===== src/rtl/cart_bus_if.sv =====
// cart_bus_if -- Atari cartridge-slot bus plus cartridge ROM port.
//
// Groups the signals the cartridge controller exchanges with the console
// slot (address, data, phase 2, R/W, MARIA halt, tristate and level-shifter
// controls) and with the ROM (address out, data in).
//
//   slave  : the cartridge controller side (samples the slot, drives ROM address,
//            data-out, tristate and level-shifter controls)
//   master : the console / ROM side (drives the slot and ROM data)
//
// Parameter BANK_BITS sizes mem_addr (14 + BANK_BITS bits) and must match
// the controller instance it is connected to.
interface cart_bus_if #(
    parameter int BANK_BITS = 3
);
    logic [15:0]           a;
    logic [7:0]            d_in;
    logic                  phi2;
    logic                  rw;
    logic                  halt;
    logic [13+BANK_BITS:0] mem_addr;
    logic [7:0]            mem_data;
    logic [7:0]            d_out;
    logic                  d_oe;
    logic                  buf_dir;
    logic                  buf_oe;

    modport slave (
        input  a, d_in, phi2, rw, halt, mem_data,
        output mem_addr, d_out, d_oe, buf_dir, buf_oe
    );

    modport master (
        output a, d_in, phi2, rw, halt, mem_data,
        input  mem_addr, d_out, d_oe, buf_dir, buf_oe
    );
endinterface


===== src/rtl/cart_bus_ctrl.sv =====
// cart_bus_ctrl -- Atari 7800 cartridge bus controller.
//
// Synchronizes the asynchronous slot signals into the clk domain, maps the
// upper 48 KB of the CPU address space onto banked ROM, drives read data back
// onto the slot, and turns CPU writes into either peripheral register strobes
// or bank-register updates. A write is captured while phase 2 is high and
// committed once, when phase 2 falls.
//
// Ports:
//   clk, rst    system clock, synchronous active-high reset
//   bus         cart_bus_if.slave: a, d_in, phi2, rw, halt, mem_data in;
//               mem_addr, d_out, d_oe, buf_dir, buf_oe out
//   per_we      one-clk peripheral write strobe
//   per_sel     one-hot peripheral window select (PERIPH_CNT bits)
//   per_addr    peripheral register index (A[3:0])
//   per_wdata   peripheral write data
//   bank        current bank register ($8000-$BFFF window)
//   active      console activity flag
//
// Optional feature: define CART_ACTIVITY_EN to build the phase-2 activity
// detector; without it, active is tied to 0 and no counter exists.
module cart_bus_ctrl #(
    parameter int          BANK_BITS   = 3,
    parameter logic [11:0] PERIPH_BASE = 12'h045,
    parameter int          PERIPH_CNT  = 1,
    parameter int          SYNC_STAGES = 2,
    parameter logic [22:0] ACT_TIMEOUT = 23'h100000
) (
    input  logic                  clk,
    input  logic                  rst,
    cart_bus_if.slave             bus,
    output logic                  per_we,
    output logic [PERIPH_CNT-1:0] per_sel,
    output logic [3:0]            per_addr,
    output logic [7:0]            per_wdata,
    output logic [BANK_BITS-1:0]  bank,
    output logic                  active
);

    typedef enum logic [1:0] {IDLE, CPU, DMA} state_t;

    localparam logic [BANK_BITS-1:0] BANK_HI = '1;
    localparam logic [BANK_BITS-1:0] BANK_LO = BANK_HI - 1'b1;

    if (SYNC_STAGES < 1 || PERIPH_CNT < 1 || PERIPH_CNT > 4 || ACT_TIMEOUT == '0) begin : g_param_check
        $error("cart_bus_ctrl: illegal parameter value");
    end

    // One-hot hit vector of the peripheral windows for an address.
    function automatic logic [PERIPH_CNT-1:0] periph_dec(input logic [15:0] addr);
        logic [PERIPH_CNT-1:0] sel;
        sel = '0;
        for (int i = 0; i < PERIPH_CNT; i++)
            sel[i] = (addr[15:4] == (PERIPH_BASE + 12'(i)));
        return sel;
    endfunction

    function automatic logic bank_win(input logic [15:0] addr);
        return addr[15:14] == 2'b10;
    endfunction

    // ---------------- input synchronizers ----------------
    logic [15:0]            a_sync [SYNC_STAGES];
    logic [SYNC_STAGES-1:0] phi2_sync;
    logic [SYNC_STAGES-1:0] rw_sync;
    logic [SYNC_STAGES-1:0] halt_sync;

    always_ff @(posedge clk) begin
        if (rst) begin
            for (int i = 0; i < SYNC_STAGES; i++)
                a_sync[i] <= '0;
            phi2_sync <= '0;
            rw_sync   <= '0;
            halt_sync <= '0;
        end else begin
            a_sync[0]    <= bus.a;
            phi2_sync[0] <= bus.phi2;
            rw_sync[0]   <= bus.rw;
            halt_sync[0] <= bus.halt;
            for (int i = 1; i < SYNC_STAGES; i++) begin
                a_sync[i]    <= a_sync[i-1];
                phi2_sync[i] <= phi2_sync[i-1];
                rw_sync[i]   <= rw_sync[i-1];
                halt_sync[i] <= halt_sync[i-1];
            end
        end
    end

    logic [15:0] a_s;
    logic        phi2_s;
    logic        rw_s;
    logic        halt_s;

    assign a_s    = a_sync[SYNC_STAGES-1];
    assign phi2_s = phi2_sync[SYNC_STAGES-1];
    assign rw_s   = rw_sync[SYNC_STAGES-1];
    assign halt_s = halt_sync[SYNC_STAGES-1];

    // ---------------- decode ----------------
    state_t                 state;
    logic                   wr_pend;
    logic [15:0]            wr_addr;
    logic [7:0]             wr_data;
    logic [PERIPH_CNT-1:0]  a_sel;
    logic [PERIPH_CNT-1:0]  wr_sel;
    logic                   wr_bank;
    logic                   d_oe_next;
    logic                   wr_hit;
    logic                   cpu_next;
    logic                   commit;
    logic [BANK_BITS-1:0]   bank_sel;

    assign a_sel   = periph_dec(a_s);
    assign wr_sel  = periph_dec(wr_addr);
    assign wr_bank = bank_win(wr_addr);

    assign d_oe_next = (a_s[15:14] != 2'b00) & rw_s & ((state == CPU) | (state == DMA));
    assign wr_hit    = ~rw_s & phi2_s & halt_s & ((|a_sel) | bank_win(a_s));

    // cpu_next: the FSM is in (or entering) CPU this clk, so a write sample is
    // taken even when phase 2 is high for a single clk.
    assign cpu_next = halt_s & phi2_s & (state != DMA);
    // Commit only on the CPU -> IDLE edge; a CPU -> DMA exit drops the write.
    assign commit   = (state == CPU) & halt_s & ~phi2_s & wr_pend;

    always_comb begin
        bank_sel = bank;
        case (a_s[15:14])
            2'b01:   bank_sel = BANK_LO;
            2'b10:   bank_sel = bank;
            2'b11:   bank_sel = BANK_HI;
            default: bank_sel = bank;
        endcase
    end

    // ---------------- ROM address / read data ----------------
    always_ff @(posedge clk)
        bus.mem_addr <= {bank_sel, a_s[13:0]};

    // ROM answers one clk after mem_addr, so data is valid two clks after a_s.
    assign bus.d_out = bus.mem_data;

    // Last sample of the write phase wins.
    always_ff @(posedge clk) begin
        if (cpu_next && !rw_s) begin
            wr_addr <= a_s;
            wr_data <= bus.d_in;
        end
    end

    // ---------------- bus FSM and registered outputs ----------------
    always_ff @(posedge clk) begin
        if (rst) begin
            state       <= IDLE;
            wr_pend     <= 1'b0;
            bus.d_oe    <= 1'b0;
            bus.buf_oe  <= 1'b1;
            bus.buf_dir <= 1'b0;
            per_we      <= 1'b0;
            per_sel     <= '0;
            per_addr    <= '0;
            per_wdata   <= '0;
            bank        <= '0;
        end else begin
            bus.d_oe    <= d_oe_next;
            bus.buf_dir <= rw_s;
            bus.buf_oe  <= ~(d_oe_next | wr_hit);
            per_we      <= 1'b0;

            case (state)
                IDLE:    if (!halt_s) state <= DMA;
                         else if (phi2_s) state <= CPU;
                CPU:     if (!halt_s) state <= DMA;
                         else if (!phi2_s) state <= IDLE;
                DMA:     if (halt_s) state <= IDLE;
                default: state <= IDLE;
            endcase

            if (!halt_s)
                wr_pend <= 1'b0;
            else if (cpu_next && !rw_s)
                wr_pend <= 1'b1;
            else if (commit)
                wr_pend <= 1'b0;

            if (commit) begin
                if ((|wr_sel) || wr_bank)
                    per_wdata <= wr_data;
                if (|wr_sel) begin
                    per_we   <= 1'b1;
                    per_sel  <= wr_sel;
                    per_addr <= wr_addr[3:0];
                end
                if (wr_bank)
                    bank <= wr_data[BANK_BITS-1:0];
            end
        end
    end

    // ---------------- activity detector ----------------
`ifdef CART_ACTIVITY_EN
    logic        phi2_prev;
    logic [22:0] act_cnt;

    always_ff @(posedge clk) begin
        if (rst) begin
            phi2_prev <= 1'b0;
            act_cnt   <= '0;
            active    <= 1'b0;
        end else begin
            phi2_prev <= phi2_s;
            if (phi2_s != phi2_prev) begin
                active  <= 1'b1;
                act_cnt <= ACT_TIMEOUT;
            end else if (act_cnt != '0) begin
                act_cnt <= act_cnt - 1'b1;
            end else begin
                active  <= 1'b0;
            end
        end
    end
`else
    assign active = 1'b0;
`endif

endmodule

===== src/flat_wrapper.sv =====
// flat-port wrapper written by rule: the top's interface ports become plain ports
module cart_bus_ctrl_flat 
#(
    parameter int          BANK_BITS   = 3,
    parameter logic [11:0] PERIPH_BASE = 12'h045,
    parameter int          PERIPH_CNT  = 1,
    parameter int          SYNC_STAGES = 2,
    parameter logic [22:0] ACT_TIMEOUT = 23'h100000
)
  (clk, rst, per_we, per_sel, per_addr, per_wdata, bank, active, bus_a, bus_d_in, bus_phi2, bus_rw, bus_halt, bus_mem_data, bus_mem_addr, bus_d_out, bus_d_oe, bus_buf_dir, bus_buf_oe);
  cart_bus_if #(.BANK_BITS(BANK_BITS)) bus_i ();
  input  logic clk;
  input  logic rst;
  output logic per_we;
  output logic [PERIPH_CNT-1:0] per_sel;
  output logic [3:0] per_addr;
  output logic [7:0] per_wdata;
  output logic [BANK_BITS-1:0] bank;
  output logic active;
  input wire logic [$bits(bus_i.a)-1:0] bus_a;
  input wire logic [$bits(bus_i.d_in)-1:0] bus_d_in;
  input wire logic [$bits(bus_i.phi2)-1:0] bus_phi2;
  input wire logic [$bits(bus_i.rw)-1:0] bus_rw;
  input wire logic [$bits(bus_i.halt)-1:0] bus_halt;
  input wire logic [$bits(bus_i.mem_data)-1:0] bus_mem_data;
  output wire logic [$bits(bus_i.mem_addr)-1:0] bus_mem_addr;
  output wire logic [$bits(bus_i.d_out)-1:0] bus_d_out;
  output wire logic [$bits(bus_i.d_oe)-1:0] bus_d_oe;
  output wire logic [$bits(bus_i.buf_dir)-1:0] bus_buf_dir;
  output wire logic [$bits(bus_i.buf_oe)-1:0] bus_buf_oe;
  assign bus_i.a = bus_a;
  assign bus_i.d_in = bus_d_in;
  assign bus_i.phi2 = bus_phi2;
  assign bus_i.rw = bus_rw;
  assign bus_i.halt = bus_halt;
  assign bus_i.mem_data = bus_mem_data;
  assign bus_mem_addr = bus_i.mem_addr;
  assign bus_d_out = bus_i.d_out;
  assign bus_d_oe = bus_i.d_oe;
  assign bus_buf_dir = bus_i.buf_dir;
  assign bus_buf_oe = bus_i.buf_oe;
  cart_bus_ctrl #(.BANK_BITS(BANK_BITS), .PERIPH_BASE(PERIPH_BASE), .PERIPH_CNT(PERIPH_CNT), .SYNC_STAGES(SYNC_STAGES), .ACT_TIMEOUT(ACT_TIMEOUT)) u_core (.clk(clk), .rst(rst), .bus(bus_i), .per_we(per_we), .per_sel(per_sel), .per_addr(per_addr), .per_wdata(per_wdata), .bank(bank), .active(active));
endmodule

===== config.mk =====
export PLATFORM = asap7
export DESIGN_NAME = cart_bus_ctrl_flat
export DESIGN_NICKNAME = d
export VERILOG_FILES = /design/src/rtl/cart_bus_if.sv /design/src/rtl/cart_bus_ctrl.sv /design/src/flat_wrapper.sv
export SDC_FILE = /design/constraint.sdc
export NUM_CORES = 1
export LEC_CHECK = 0
export BUFFER_PORTS_ARGS = -buffer_cell BUFx4_ASAP7_75t_R
export CORE_ASPECT_RATIO = 1.5
export CORE_MARGIN = 1
export CORE_UTILIZATION = 54
export CORNER = TC
export CTS_CLUSTER_DIAMETER = 10
export DETAILED_ROUTE_END_ITERATION = 10
export HOLD_SLACK_MARGIN = 5.0
export PLACE_DENSITY = 0.92
export SLEW_MARGIN = 20
export SYNTH_ARGS = -nofsm -noshare
export SYNTH_HDL_FRONTEND = slang
export SYNTH_SLANG_ARGS = --single-unit

===== constraint.sdc =====
# times in ps, capacitances in fF
create_clock -name clk -period 450 [get_ports clk]
set_clock_uncertainty 15 [all_clocks]
set_input_delay 22.5 -clock clk [delete_from_list [all_inputs] [get_ports clk]]
set_output_delay 22.5 -clock clk [all_outputs]
set_load 5 [all_outputs]

===== asap7_excerpts/config.mk =====
# Some lines of asap7/config.mk
# The design's config.mk overrides what is set with ?=.
export DONT_USE_CELLS          = *x1p*_ASAP7* *xp*_ASAP7*
export DONT_USE_CELLS          += SDF* ICG*
export IO_PLACER_H             ?= M4
export IO_PLACER_V             ?= M5
export PLACE_DENSITY ?= 0.60
export MIN_ROUTING_LAYER       ?= M2
export MIN_CLK_ROUTING_LAYER   ?= M4
export MAX_ROUTING_LAYER       ?= M7

===== asap7_excerpts/tech.lef =====
# Some lines of asap7/lef/asap7_tech_1x_201209.lef
LAYER M1
  TYPE ROUTING ;
  DIRECTION VERTICAL ;
  PITCH 0.036 ;
  WIDTH 0.018 ;
END M1
LAYER M2
  TYPE ROUTING ;
  DIRECTION HORIZONTAL ;
  WIDTH 0.018 ;
  PITCH 0.045 0.036 ;
END M2
LAYER M3
  TYPE ROUTING ;
  DIRECTION VERTICAL ;
  PITCH 0.036 ;
  WIDTH 0.018 ;
END M3
LAYER M4
  TYPE ROUTING ;
  DIRECTION HORIZONTAL ;
  PITCH 0.048 ;
  WIDTH 0.024 ;
END M4
LAYER M5
  TYPE ROUTING ;
  DIRECTION VERTICAL ;
  PITCH 0.048 ;
  WIDTH 0.024 ;
END M5
LAYER M6
  TYPE ROUTING ;
  DIRECTION HORIZONTAL ;
  PITCH 0.064 ;
  WIDTH 0.032 ;
END M6
LAYER M7
  TYPE ROUTING ;
  DIRECTION VERTICAL ;
  PITCH 0.064 ;
  WIDTH 0.032 ;
  TYPE ROUTING ;
  DIRECTION VERTICAL ;
END M7
# Some lines of asap7/lef/asap7sc7p5t_28_R_1x_220121a.lef
SITE asap7sc7p5t
  CLASS CORE ;
  SIZE 0.054 BY 0.270 ;
END asap7sc7p5t

===== asap7_excerpts/setRC.tcl =====
# Some lines of asap7/setRC.tcl
# Resistance in kohm and capacitance in fF, per um of wire. Final timing uses extracted values instead.
set_layer_rc -layer M2 -resistance 4.62311E-02 -capacitance 1.84542E-01
set_layer_rc -layer M3 -resistance 3.63251E-02 -capacitance 1.53955E-01
set_layer_rc -layer M4 -resistance 2.03083E-02 -capacitance 1.89434E-01
set_layer_rc -layer M5 -resistance 1.93005E-02 -capacitance 1.71593E-01
set_layer_rc -layer M6 -resistance 1.18619E-02 -capacitance 1.76146E-01
set_layer_rc -layer M7 -resistance 1.25311E-02 -capacitance 1.47030E-01
set_wire_rc -signal -resistance 3.23151E-02 -capacitance 1.73323E-01
set_wire_rc -clock -resistance 5.13971E-02 -capacitance 1.44549E-01

===== asap7_excerpts/cells.lib =====
/* Excerpt of the cell library that the flow read, with its values unchanged. Cells: for some kinds
   of gate, the type with the most total area after synthesis (run 1). It also covers part of the
   worst setup path after layout (run 1). Some of that path's arcs have their delay table, with only
   the index points near the path's slews and loads. Further tables are examples, with their first
   few index points only. Units and nominal conditions, the same in each file, are given once.
   Everything else is left out. */
/* asap7/lib/NLDM/asap7sc7p5t_INVBUF_RVT_TT_nldm_220122.lib.gz */
library (asap7sc7p5t_INVBUF_RVT_TT_nldm_211120) {
  delay_model : table_lookup;
  capacitive_load_unit (1,ff);
  leakage_power_unit : "1pW";
  time_unit : "1ps";
  voltage_unit : "1V";
  input_threshold_pct_fall : 50;
  input_threshold_pct_rise : 50;
  nom_temperature : 25;
  nom_voltage : 0.7;
  output_threshold_pct_fall : 50;
  output_threshold_pct_rise : 50;
  slew_lower_threshold_pct_fall : 10;
  slew_lower_threshold_pct_rise : 10;
  slew_upper_threshold_pct_fall : 90;
  slew_upper_threshold_pct_rise : 90;
  operating_conditions (PVT_0P7V_25C) {
    process : 1;
    temperature : 25;
    voltage : 0.7;
  }
  cell (INVx1_ASAP7_75t_R) {
    area : 0.04374;
    leakage_power () {
      value : 51.1588;
    }
    pin (Y) {
      direction : output;
      function : "!A";
    }
    pin (A) {
      direction : input;
      capacitance : 0.619928;
      rise_capacitance : 0.619928;
      fall_capacitance : 0.619647;
    }
  }
}
/* asap7/lib/NLDM/asap7sc7p5t_OA_RVT_TT_nldm_211120.lib.gz */
library (asap7sc7p5t_OA_RVT_TT_nldm_211120) {
  lu_table_template (delay_template_7x7_x1) {
    variable_1 : input_net_transition;
    variable_2 : total_output_net_capacitance;
  }
  cell (OA211x2_ASAP7_75t_R) {
    area : 0.11664;
    pin (Y) {
      direction : output;
      function : "(A1 * B * C) + (A2 * B * C)";
      timing () {
        related_pin : "A2";
        timing_sense : positive_unate;
        timing_type : combinational;
        cell_rise (delay_template_7x7_x1) {
          index_1 ("20, 40, 80");
          index_2 ("1.44, 2.88");
          values ( \
            "29.9906, 34.1595", \
            "35.6082, 39.7212", \
            "43.3734, 47.622" \
          );
        }
      }
    }
    pin (A1) {
      direction : input;
      capacitance : 0.488092;
      rise_capacitance : 0.483123;
      fall_capacitance : 0.488092;
    }
    pin (A2) {
      direction : input;
      capacitance : 0.516908;
      rise_capacitance : 0.516651;
      fall_capacitance : 0.516908;
    }
    pin (B) {
      direction : input;
      capacitance : 0.393812;
      rise_capacitance : 0.393812;
      fall_capacitance : 0.387549;
    }
    pin (C) {
      direction : input;
      capacitance : 0.404454;
      rise_capacitance : 0.404454;
      fall_capacitance : 0.395856;
    }
  }
  cell (OA21x2_ASAP7_75t_R) {
    area : 0.10206;
    leakage_power () {
      value : 177.822;
    }
    pin (Y) {
      direction : output;
      function : "(A1 * B) + (A2 * B)";
    }
    pin (A1) {
      direction : input;
      capacitance : 0.554684;
      rise_capacitance : 0.547145;
      fall_capacitance : 0.554684;
    }
    pin (A2) {
      direction : input;
      capacitance : 0.584891;
      rise_capacitance : 0.583924;
      fall_capacitance : 0.584891;
    }
    pin (B) {
      direction : input;
      capacitance : 0.572654;
      rise_capacitance : 0.572654;
      fall_capacitance : 0.565111;
    }
  }
}
/* asap7/lib/NLDM/asap7sc7p5t_SEQ_RVT_TT_nldm_220123.lib */
library (asap7sc7p5t_SEQ_RVT_TT_nldm_220123) {
  lu_table_template (delay_template_7x7) {
    variable_1 : input_net_transition;
    variable_2 : total_output_net_capacitance;
  }
  power_lut_template (passive_power_template_7x1) {
    variable_1 : input_transition_time;
  }
  cell (DFFHQNx1_ASAP7_75t_R) {
    area : 0.2916;
    leakage_power () {
      value : 229.737;
    }
    pin (QN) {
      direction : output;
      function : "IQN";
      timing () {
        related_pin : "CLK";
        timing_sense : non_unate;
        timing_type : rising_edge;
        cell_rise (delay_template_7x7) {
          index_1 ("10, 20, 40");
          index_2 ("1.44, 2.88, 5.76");
          values ( \
            "53.4897, 61.4278, 74.7336", \
            "56.7494, 64.6866, 77.9935", \
            "62.1524, 70.0953, 83.3979" \
          );
        }
      }
    }
    pin (CLK) {
      direction : input;
      capacitance : 0.474736;
      rise_capacitance : 0.474467;
      fall_capacitance : 0.474736;
      internal_power () {
        when : "(!D * !QN)";
        fall_power (passive_power_template_7x1) {
          index_1 ("5, 10, 20");
          values ( \
            "0.573837, 0.570405, 0.564506" \
          );
        }
      }
    }
    pin (D) {
      direction : input;
      capacitance : 0.558822;
      rise_capacitance : 0.558822;
      fall_capacitance : 0.555706;
    }
    ff (IQN,IQNN) {
      clocked_on : "CLK";
      next_state : "!D";
    }
  }
}
/* asap7/lib/NLDM/asap7sc7p5t_SIMPLE_RVT_TT_nldm_211120.lib.gz */
library (asap7sc7p5t_SIMPLE_RVT_TT_nldm_211120) {
  lu_table_template (delay_template_7x7_x1) {
    variable_1 : input_net_transition;
    variable_2 : total_output_net_capacitance;
  }
  cell (NAND2x1_ASAP7_75t_R) {
    area : 0.08748;
    pin (Y) {
      direction : output;
      function : "(!A) + (!B)";
      timing () {
        related_pin : "B";
        timing_sense : negative_unate;
        timing_type : combinational;
        cell_fall (delay_template_7x7_x1) {
          index_1 ("20, 40, 80, 160");
          index_2 ("0.72, 1.44");
          values ( \
            "10.2158, 13.1088", \
            "12.9037, 16.8992", \
            "15.9811, 21.3879", \
            "19.2702, 26.6206" \
          );
        }
      }
    }
    pin (A) {
      direction : input;
      capacitance : 0.990183;
      rise_capacitance : 0.990183;
      fall_capacitance : 0.953971;
    }
    pin (B) {
      direction : input;
      capacitance : 0.990331;
      rise_capacitance : 0.988843;
      fall_capacitance : 0.990331;
    }
  }
  cell (NOR2x1_ASAP7_75t_R) {
    area : 0.08748;
    pin (Y) {
      direction : output;
      function : "(!A * !B)";
      timing () {
        related_pin : "A";
        timing_sense : negative_unate;
        timing_type : combinational;
        cell_rise (delay_template_7x7_x1) {
          index_1 ("40, 80, 160");
          index_2 ("2.88, 5.76");
          values ( \
            "27.3509, 39.1046", \
            "34.468, 48.3573", \
            "43.7216, 61.7229" \
          );
        }
      }
    }
    pin (A) {
      direction : input;
      capacitance : 1.00136;
      rise_capacitance : 0.963743;
      fall_capacitance : 1.00136;
    }
    pin (B) {
      direction : input;
      capacitance : 1.01718;
      rise_capacitance : 1.01718;
      fall_capacitance : 1.01471;
    }
  }
  cell (OR5x1_ASAP7_75t_R) {
    area : 0.11664;
    pin (Y) {
      direction : output;
      function : "(A) + (B) + (C) + (D) + (E)";
      timing () {
        related_pin : "E";
        timing_sense : positive_unate;
        timing_type : combinational;
        cell_fall (delay_template_7x7_x1) {
          index_1 ("10, 20, 40");
          index_2 ("11.52, 23.04");
          values ( \
            "90.7104, 128.885", \
            "92.6114, 130.787", \
            "95.836, 134.026" \
          );
        }
      }
    }
    pin (A) {
      direction : input;
      capacitance : 0.516661;
      rise_capacitance : 0.516661;
      fall_capacitance : 0.515297;
    }
    pin (B) {
      direction : input;
      capacitance : 0.469667;
      rise_capacitance : 0.458156;
      fall_capacitance : 0.469667;
    }
    pin (C) {
      direction : input;
      capacitance : 0.468006;
      rise_capacitance : 0.456165;
      fall_capacitance : 0.468006;
    }
    pin (D) {
      direction : input;
      capacitance : 0.468636;
      rise_capacitance : 0.457041;
      fall_capacitance : 0.468636;
    }
    pin (E) {
      direction : input;
      capacitance : 0.505944;
      rise_capacitance : 0.493509;
      fall_capacitance : 0.505944;
    }
  }
}

* Word-level counts from Yosys, hierarchy flattened *
Memory sizes are Yosys's and may differ from the RTL's.
Cells that the tools add are included.

word-level totals
  register bits after elaboration = 70
  bits in writable memories = 32
  input port bits = 37
  output and inout port bits = 46
  logic and storage cells = 76
  memories kept = 1

operators by class
  equality and inequality tests = 12
  mux-type cells = 15
  bitwise logic cells = 20
  reduce and logical (&&, ||, !) cells = 12

memory list
  memory         words  bits a word  rd ports  clocked after memory_dff  write ports  line                 source
  u_core.a_sync  2      16           2         0                         2            cart_bus_ctrl.sv:63  logic [15:0] a_sync [SYNC_STAGES];

operators by type and width
  kind                                                    number
  2-to-1 mux 16 bit                                       2
  equality test 12 x 7 -> 1 bit (second input constant)   2
  AND 1 bit                                               10
  2-to-1 mux 2 bit                                        5
  equality test 2 bit (second input constant)             4
  2-to-1 mux 1 bit                                        6
  one-hot mux 2 bit (3 select lines)                      1
  one-hot mux 3 bit (2 select lines)                      1
  AND reduction 2 bit                                     3
  inverter 1 bit                                          5
  bitwise OR 1 bit                                        5
  equality test 2 x 1 -> 1 bit (second input constant)    2
  nonzero test 2 bit                                      2
  OR reduction 2 bit                                      2
  inequality test 3 x 2 -> 1 bit (second input constant)  1
  inequality test 3 bit (second input constant)           1
  AND reduction 3 bit                                     1
  zero test 2 bit                                         1
  inequality test 2 x 1 -> 1 bit (second input constant)  1
  inequality test 2 bit (second input constant)           1
  logical AND 1 bit                                       1
  zero test 1 bit                                         1
  logical OR 1 bit                                        1

* Logic depth before layout (Yosys ltp) *
Gate-level depths: netlist (run 1).

  word-level depth = 6
  depth in mapped cells = 7
  mapped depth without buffers = 5

* Least setup slack after synthesis (run 1) *
No wires, ideal clock.

  kind = flip-flop to flip-flop
  start = register u_core.state[0]
  end = register u_core.per_addr[0]
  setup time = 20.2 ps
  data arrival time = 222.8 ps
  required time = 414.8 ps
  setup slack = 192.0 ps
  cell stages (with the launch flop) = 8
  buffers on the path = 2
  clock period less this slack = 258.0 ps
  cell sequence = DFFHQNx1 > INVx2 > NAND2x1 > OR5x1 > BUFx6f > BUFx12f > NOR2x1 > OA211x2

on the way
  longest elaborated chain between the ends = 5

RTL lines
  what                           line                  source
  from (decl)                    cart_bus_ctrl.sv:100  state_t state;
  from (signal assigned)         cart_bus_ctrl.sv:154  state <= IDLE;
  from (signal assigned)         cart_bus_ctrl.sv:171  IDLE: if (!halt_s) state <= DMA;
  from (signal assigned)         cart_bus_ctrl.sv:172  else if (phi2_s) state <= CPU;
  equality test 2 x 1 -> 1 bit   cart_bus_ctrl.sv:124  assign commit = (state == CPU) & halt_s & ~phi2_s & wr_pend;
  AND 1 bit (3 in series)        cart_bus_ctrl.sv:124
  AND reduction 2 bit (no line)  --
  to (signal assigned)           cart_bus_ctrl.sv:192  per_addr <= wr_addr[3:0];
  to (decl)                      cart_bus_ctrl.sv:34   output logic [3:0] per_addr,

Every way passes these cells.
A chain may end at the register's enable or synchronous reset.

* Final worst setup path (run 1) *
  start = register u_core.state[1]
  end = register u_core.per_addr[0]

The elaborated chain is that of the path after synthesis.

* Use of the excerpt's cells after synthesis (run 1) *
cells by type
  cell type                      number  area of all instances (µm²)
  DFFHQNx1                       102     29.743
  INVx1                          71      3.106
  OA21x2                         25      2.552
  NOR2x1                         29      2.537
  NAND2x1                        23      2.012
  OA211x2                        10      1.166
  OR5x1                          1       0.117
  types not in the excerpt (17)  90      8.602
  all cells                      351     49.834

* Slew, load and delay along the final worst setup path (run 1) *
With extracted wires. A load is pins plus wire; the timer also models wire resistance, so a delay can differ from the table's value at that load.

start of the path
  kind = flip-flop to flip-flop
  launch clock arrival = 65.5 ps

arcs
  cell type  pins     transitions  input wire delay (ps)  slew at the input (ps)  fanout  output load (fF)  cell delay (ps)  output arrival (ps)
  DFFHQNx1   CLK->QN  rise->rise   0.0                    29.6                    5       3.93              72.0             137.5
  NAND2x1    B->Y     rise->fall   0.2                    47.0                    2       1.34              17.0             154.8
  OR5x1      E->Y     fall->fall   0.1                    20.1                    18      14.91             102.6            257.5
  NOR2x1     A->Y     fall->rise   1.2                    116.8                   6       3.92              44.3             303.0
  OA211x2    A2->Y    rise->rise   0.2                    55.5                    1       0.94              37.2             340.4

at the end point
  data arrival time = 340.5 ps
  required time = 487.9 ps
  setup slack = 147.4 ps

==> results of run 1 <==
==> synthesized netlist by cell type, drive strengths merged <==
cell type  number  share of area
AND2           21          0.037
AND3            6          0.011
AND4            4         0.0082
AO21            9          0.016
AO221           1         0.0029
AOI211          6          0.021
BUF            23          0.039
DFFHQN        102           0.60
INV            72          0.063
NAND2          23          0.040
NOR2           30          0.054
OA21           25          0.051
OA211          10          0.023
OA31            1         0.0044
OAI21           1         0.0023
OR2             2         0.0035
OR3            13          0.023
OR5             1         0.0023
TIELO           1        0.00088
==> registers in the layout, indices dropped and copies added, names as in the netlist, 2 cells and up <==
signal               flops
u_core.a_sync           32
u_core.bank              3
u_core.bus.mem_addr     17
u_core.halt_sync         2
u_core.per_addr          4
u_core.per_wdata         8
u_core.phi2_sync         2
u_core.rw_sync           2
u_core.state             2
u_core.wr_addr          16
u_core.wr_data           8
==> worst max-delay path: stages (launching register included) <==
cell and delay, ps:
DFFHQNx1 72, NAND2x1 17, OR5x1 103, NOR2x1 44
OA211x2 37
==> per-stage QoR <==
step                hold slack [ps]  area, um2  worst slack, ps
floorplan                      13.5       49.8              192
global route                   9.57       64.9              141
detailed placement             30.1       57.0              153
finish                         14.5       64.9              147
global placement               30.1       57.0              162
CTS                            12.0       64.9              152
==> worst paths after layout <==
path,end,startpoint,slack (ps)
worst max register to register,u_core.per_addr[0],u_core.state[1],147
worst max-delay path,u_core.per_addr[0],u_core.state[1],147
worst min-delay path,u_core.a_sync[0][15],bus_a[15],14
worst min register to register,u_core.bus.mem_addr[2],u_core.a_sync[0][18],30
==> area by class of cell <==
| type | count | area (um2) |
|---|---|---|
| Clock buffer | 11 | 1.47 |
| Clock inverter | 4 | 0.335 |
| Fill cell | 404 | 25.4 |
| Inverter | 72 | 3.16 |
| Multi-Input combinational cell | 153 | 14.9 |
| Sequential cell | 102 | 29.7 |
| Tap cell | 86 | 2.51 |
| Tie cell | 1 | 0.0437 |
| Timing Repair Buffer | 148 | 12.7 |
==> cell families (layout without fill, tap and decap cells) <==
logic type      after synthesis  after routing  share of synthesized area
buf+inv                      95            235                      0.103
compound gates               53             53                      0.121
other cells                   1              1                   0.000878
simple gates                100            100                      0.178
flops                       102            102                      0.597
==> routing by layer <==
metal  share of wire  up-vias
M7                 0        -
M4             0.070       60
M3              0.55      170
M6                 0        0
M2              0.33     1610
M1                 -     1332
M5             0.052        2
==> power by group <==
group	leakage (nW)	switching [mW]	internal (mW)
registers	22.9	0.0118	0.293
clock network	2.31	0.0868	0.0667
logic	34.6	0.0271	0.0395
==> flow_summary_export.csv, run 1 <==
group,metric,value,unit
finish,final_cell_mix,"DFFHQNx1, BUFx2, BUFx4, INVx1, NOR2x1",
detailed_routing,route.m3.wl,444,um
yosys,syn_inst,351,
cts,worst_skew_pair.late_latency,66,ps
run,cap_violations,0,
finish,syn2layout_area_growth,30.2,%
worst_setup_path,crit_type,"flip-flop to flip-flop",
cts,cts_tree,"built",
detailed_routing,drtIter0Drc,35,
hold_path,hp-class,"primary input to flip-flop",
worst_setup_path,crit_arrival,341,ps
floorplan,placementRows,43,
global_route,grt_use_m4,0.0238,
place,dp_cells,479,
pwr,vdd_ir_drop_max,3.00,mV
pwr,p_leak,59.8,nW
sta,min_period,303,ps
floorplan,dieWidth,9.84,um
global_route,grtUsageTotal,0.0767,
yosys,syn_nets,388,
worst_setup_path,critPathMaxFanout,18,
yosys,yosys_warnings,1,
detailed_routing,routedWlPerCell,1.40,um
global_route,gr-max-usage-layer,"M3",
sta,setup_viol,0,
sta,finalSetupTns,0,ps
floorplan,die_y,13.8,um
worst_setup_path,endpoint_kind,"flip-flop",
cts,cts.repair.resized,0,
finish,mostFrequentLayoutCell,"DFFHQNx1",
place,routabilityCongestion,0.531,
detailed_routing,m4_length,56,um
finish,final_cell_count_no_fill,577,
sta,fmax,3310,MHz
worst_setup_path,r2r_cells,4,
finish,antenna_cells,0,
floorplan,ios,83,
sta,slew_viol_final,0,
sta,maxSlewHeadroom,0.418,
detailed_routing,drc,0,
sta,worst_pin_slew,186,ps
detailed_routing,ant_nets,0,
sta,post-route-period-util,0.672,
cts,ctsHoldBuffers,83,
yosys,syn_avg_cell_area,0.142,um2
floorplan,die-area,135,um2
floorplan,coreArea,90.3,um2
yosys,ys_seq_area_frac,0.597,
yosys,syn_area,49.8,um2
global_route,grt_pass1_wl,1340,um
worst_setup_path,worstPathRequired,488,ps
global_route,gr-usage-m2,0.136,
cts,numCtsBuffers,9,
cts,htreeDepth,3,
global_route,grt_max_degree,32,
finish,fin_nets,524,
global_route,grt_pass1_vias,3139,
sta,rsz0062_at_grt,"false",
cts,cts.clk_slew.worst_paths,30,ps
yosys,ys_types,24,
cts,clock_sinks,102,
pwr,p_per_area,8090,nW/um2
detailed_routing,m2Wirelength,262,um
hold_path,hold_path_depth,5,
place,port_buffers,65,
run_status,status,"finished clean",
global_route,overflow,0,
cts,cts_setup_buffers,0,
sta,hold_viol_final,0,
cts,cts_max_path_buffers,2,
global_route,grtUsagem3,0.173,
detailed_routing,viasPerCell,5.50,
yosys,yosys_register_bits,102,
place,hpwl,537,um
pwr,power,0.525,mW
finish,drive_above_1_share,0.456,
cts,cts_root_buffer,"BUFx4",
finish,postLayoutCoreUtil,0.719,
detailed_routing,totalWireLength,805,um
floorplan,start_util,0.552,
worst_setup_path,startpoint_type,"flip-flop",
detailed_routing,vias,3174,
detailed_routing,dr.pass1.iters,4,
Power figures use the tool's default switching activity.
==> run 2, diff against run 1 <==
Settings changed: CORE_UTILIZATION 54 to 49, PLACE_DENSITY 0.92 to 0.89.
Clock period 450 ps to 240 ps, I/O delays scaled along.
==> flow_summary_export.csv, run 2 (synthesis gave the netlist of run 1 again) <==
group,metric,value,unit
sta,setup_viol,15,
detailed_routing,vias,3210,
finish,num-fill-cells,468,
pwr,p_leak,63.1,nW
detailed_routing,routedWlPerCell,1.30,um
worst_setup_path,r2r_start,"u_core.state[0]",
sta,slew_viol_final,0,
floorplan,coreArea,99.7,um2
cts,cts_max_path_buffers,2,
sta,hold_viol_final,0,
worst_setup_path,crit_type,"flip-flop to flip-flop",
cts,htreeDepth,3,
cts,worst_skew_pair.late_latency,64,ps
cts,cts_tree,"built",
sta,worst_pin_slew,78.9,ps
hold_path,hp-class,"primary input to flip-flop",
detailed_routing,dr.pass1.iters,2,
floorplan,die_y,14.4,um
finish,final_cell_count_no_fill,610,
floorplan,dieWidth,10.2,um
cts,numCtsBuffers,9,
finish,drive_above_1_share,0.496,
place,routabilityCongestion,0.531,
worst_setup_path,worstPathRequired,285,ps
finish,syn2layout_area_growth,34.9,%
worst_setup_path,crit_path_end,"u_core.bank[2]",
sta,min_period,250,ps
finish,largest_reg_flops,32,
worst_setup_path,crit_arrival,296,ps
run,cap_violations,0,
place,port_buffers,65,
sta,post-route-period-util,1.04,
finish,postLayoutCoreUtil,0.674,
sta,maxSlewHeadroom,0.753,
global_route,grt_pass1_wl,1320,um
run_status,status,"finished with violations",
pwr,p_per_area,14000,nW/um2
detailed_routing,ant_nets,0,
finish,largestRegisters,"u_core.a_sync x32, u_core.bus.mem_addr x17, u_core.wr_addr x16",
cts,cts_root_buffer,"BUFx4",
worst_setup_path,reg2reg_slack,-10,ps
cts,cts.clk_slew.worst_paths,25,ps
floorplan,start_util,0.500,
pwr,vdd_ir_drop_max,3.67,mV
sta,holdWs,8.33,ps
finish,largest-register,"u_core.a_sync",
finish,stdcell_area,67.2,um2
detailed_routing,drtIter0Drc,64,
worst_setup_path,r2r_cells,6,
global_route,grtUsageTotal,0.0707,
pwr,power,0.941,mW
floorplan,placementRows,45,
sta,timing.final.ws_setup,-10.5,ps
detailed_routing,drc,0,
finish,mostFrequentLayoutCell,"BUFx2",
floorplan,ios,83,
global_route,grt_pass1_vias,3273,
worst_setup_path,cp-startpoint,"u_core.state[0]",
worst_setup_path,endpoint_kind,"flip-flop",
finish,antenna_cells,0,
sta,fmax,3990,MHz
finish,fin_nets,553,
run_status,violations,"negative setup slack",
worst_setup_path,startpoint_type,"flip-flop",
detailed_routing,totalWireLength,796,um
worst_setup_path,critPathMaxFanout,18,
place,dp_cells,493,
detailed_routing,viasPerCell,5.26,
place,placed_area,58.3,um2
floorplan,die-area,147,um2
worst_setup_path,reg2reg_to,"u_core.bank[2]",
global_route,overflow,0,
sta,rsz0062_at_grt,"true",
finish,final_cell_mix,"BUFx2, DFFHQNx1, BUFx4, INVx1, NOR2x1",
place,hpwl,544,um
cts,clock_sinks,102,
global_route,grt_max_degree,32,
-- run 2: cell count changes in the layout (fill, tap and decap cells not counted), moves of 2 or more --
cell | previous run | this run
BUFx2 | 83 | 104
BUFx3 | 0 | 8
BUFx6f | 0 | 3
INVx3 | 3 | 1
-- run 2: routing by layer --
metal,vias to the layer above,global-route usage,routed length (um)
M1,1390,-,-
M2,1600,0.121,244
M3,150,0.155,429
M4,70,0.0266,71
M5,0,0.0406,50
M6,0,0,0
M7,-,0,0
-- run 2: cell type report --
cell class,instances,area [um2],area share
inverters,72,3.18,0.0473
clock inverters,1,0.0729,0.00108
well taps,90,2.62,0.0390
tie cells,1,0.0437,0.000650
repair buffers,177,15.2,0.226
clock buffers,14,1.33,0.0197
flip-flops and latches,102,29.7,0.442
multi-input cells,153,15.1,0.224
-- run 2: per-stage QoR --
stage,setup slack [ps],TNS [ps]
2_1_floorplan,-7.76,-25.3
3_3_place_gp,2.96,0
3_5_place_dp,-4.09,-22.2
4_1_cts,-8.43,-58.2
5_1_grt,-14.3,-167
6_report,-10.5,-86.1
-- run 2: repair_timing --
item                       CTS  global route
setup buffers                1             1
gates cloned                 0             0
resized for setup            0             2
setup endpoints to repair   20            26
hold endpoints to repair    56             3
hold buffers                97             3
pin swaps                    1             1
-- run 2: power by group --
group          total, mW  switching [mW]  internal [mW]  leakage, nW
clock              0.240           0.146         0.0934         1.56
sequential         0.569          0.0195          0.550         22.9
combinational      0.132          0.0545         0.0776         38.6
total              0.941           0.220          0.721         63.1
-- run 2: worst min-delay path by stage --
stage,start,to,slack (ps),cells after the start
2_1_floorplan,bus_a[0],u_core.a_sync[0][0],3,1
3_3_place_gp,bus_mem_data[0],bus_d_out[0],9,0
3_5_place_dp,bus_mem_data[0],bus_d_out[0],9,0
4_1_cts,bus_a[10],u_core.a_sync[0][10],5,5
5_1_grt,bus_a[9],u_core.a_sync[0][9],5,5
6_report,bus_a[9],u_core.a_sync[0][9],8,5
-- run 2: worst max-delay path: stages, from the launching register on --
cell and delay [ps]:
DFFHQNx1 59, INVx2 16, NAND2x1 12, OR5x1 46, BUFx6f 27, OR3x1 33, OA211x2 36
==> run 3, diff against run 2 <==
--- a/constraint.sdc
+++ b/constraint.sdc
@@ -5,2 +5,2 @@
 set_output_delay 12 -clock clk [all_outputs]
-set_load 5 [all_outputs]
+set_load 10 [all_outputs]
==> flow_summary_export.csv, run 3 (synthesis gave the netlist of run 1 again) <==
group,metric,value,unit
run_status,status,"finished with violations",
run_status,violations,"negative setup slack",
worst_setup_path,critPathMaxFanout,18,
run,cap_violations,0,
cts,clock_sinks,102,
cts,numCtsBuffers,9,
finish,drive_above_1_share,0.497,
place,hpwl,555,um
detailed_routing,routedWlPerCell,1.40,um
floorplan,start_util,0.500,
cts,cts.clk_slew.worst_paths,27,ps
finish,antenna_cells,0,
worst_setup_path,r2r_start,"u_core.state[0]",
detailed_routing,dr.pass1.iters,2,
floorplan,die-area,147,um2
global_route,grt_pass1_wl,1380,um
sta,timing.final.ws_setup,-11.7,ps
detailed_routing,vias,3362,
finish,num-fill-cells,402,
sta,hold_viol_final,0,
global_route,grtUsageTotal,0.0756,
place,port_buffers,65,
sta,setup_viol,15,
hold_path,hold_start,"bus_mem_data[4]",
sta,min_period,252,ps
worst_setup_path,cp_slowest_stage_delay,60,ps
detailed_routing,drc,0,
floorplan,ios,83,
hold_path,hp-class,"primary input to output port",
sta,maxSlewHeadroom,0.745,
global_route,grt_max_degree,32,
detailed_routing,totalWireLength,860,um
sta,slew_viol_final,0,
floorplan,dieWidth,10.2,um
pwr,vdd_ir_drop_max,6.07,mV
place,placed_area,58.4,um2
sta,worst_pin_slew,81.5,ps
worst_setup_path,reg2reg_slack,-12,ps
worst_setup_path,reg2reg_to,"u_core.per_addr[1]",
sta,fmax,3970,MHz
worst_setup_path,crit_chain,"INVx2 -> NAND2x1 -> OR5x1 -> BUFx6f -> OR3x1 -> OA211x2",
finish,mostFrequentLayoutCell,"BUFx2",
finish,syn2layout_area_growth,38.5,%
worst_setup_path,cp_slowest_cell,"DFFHQNx1",
floorplan,die_y,14.4,um
cts,cts_tree,"built",
cts,cts_max_path_buffers,2,
global_route,overflow,0,
finish,largest-register,"u_core.a_sync",
hold_path,hold_end,"bus_d_out[4]",
floorplan,coreArea,99.7,um2
detailed_routing,ant_nets,0,
worst_setup_path,startpoint_type,"flip-flop",
cts,worst_skew_pair.late_latency,65,ps
sta,rsz0062_at_grt,"true",
hold_path,hold_path_depth,0,
worst_setup_path,crit_arrival,298,ps
global_route,grt_pass1_vias,3305,
finish,stdcell_area,69.0,um2
finish,largest_reg_flops,32,
worst_setup_path,endpoint_kind,"flip-flop",
floorplan,placementRows,45,
place,routabilityCongestion,0.541,
finish,largestRegisters,"u_core.a_sync x32, u_core.bus.mem_addr x17, u_core.wr_addr x16",
pwr,p_per_area,16000,nW/um2
pwr,p_leak,66.0,nW
cts,htreeDepth,3,
finish,fin_nets,557,
worst_setup_path,worstPathRequired,287,ps
place,post-place-ws,-3.23,ps
worst_setup_path,r2r_cells,6,
detailed_routing,viasPerCell,5.47,
detailed_routing,drtIter0Drc,35,
worst_setup_path,crit_type,"flip-flop to flip-flop",
finish,final_cell_mix,"BUFx2, DFFHQNx1, BUFx4, INVx1, NOR2x1",
sta,post-route-period-util,1.05,
cts,cts_root_buffer,"BUFx4",
sta,holdWs,9.20,ps
run 3: worst max path at each step:
stage          depth (start not counted)  slack, ps       startpoint                  end
4_1_cts                                6         -8  u_core.state[0]   u_core.per_addr[1]
6_report                               6        -12  u_core.state[0]   u_core.per_addr[1]
3_5_place_dp                           6         -3  u_core.state[0]   u_core.per_addr[1]
5_1_grt                                6        -16  u_core.state[0]  u_core.per_wdata[5]
2_1_floorplan                          7         -8  u_core.state[0]  u_core.per_wdata[2]
3_3_place_gp                           6          3  u_core.state[0]  u_core.per_wdata[5]
run 3: report_power, final:
group	switching, mW	total (mW)	internal (mW)	leakage (nW)
combinational	0.0631	0.142	0.0788	39.1
clock	0.161	0.394	0.232	3.98
sequential	0.0199	0.569	0.549	22.9
total	0.244	1.10	0.860	66.0
run 3: worst max-delay path, delay by kind of cell (launching register included):
kind / cells / cell delay [ps]
AOI/OAI and AO/OA: 1 / 35
buffers and inverters: 2 / 44
and+or+nand+nor: 3 / 89
DFF: 1 / 60
run 3: stage by stage:
| step | total power [mW] | util | TNS, ps | cells |
|---|---|---|---|---|
| floorplan | 0.685 | - | -26.8 | 351 |
| global placement | 0.699 | 0.586 | 0 | 493 |
| detailed placement | 0.701 | 0.586 | -17.1 | 493 |
| CTS | 1.10 | 0.690 | -77.1 | 613 |
| global route | 1.13 | 0.692 | -195 | 615 |
| finish | 1.10 | 0.692 | -95.3 | 615 |
run 3: final cells by class:
cell class | instances | area, um2 | share of cell area
timing repair buffer | 180 | 15.4 | 0.224
clock buffer | 15 | 2.71 | 0.0393
sequential | 102 | 29.7 | 0.431
multi-input combinational | 154 | 15.2 | 0.220
inverter | 72 | 3.18 | 0.0461
tap | 90 | 2.62 | 0.0380
clock inverter | 1 | 0.0729 | 0.00106
tie | 1 | 0.0437 | 0.000634
run 3: layer usage:
metal,GRT usage,routed length [um],vias up
M1,-,-,1400
M2,0.121,256,1727
M3,0.172,471,164
M4,0.0283,70,71
M5,0.0428,61,0
M6,0,0,0
M7,0,0,-
run 3: what timing repair did:
item | in CTS | in global routing
hold buffers | 103 | 0
pin swaps | 1 | 1
setup buffers | 1 | 1
endpoints found under the hold margin | 56 | 0
gates resized for setup | 0 | 1
gates cloned | 0 | 1
endpoints found under the setup margin | 18 | 31
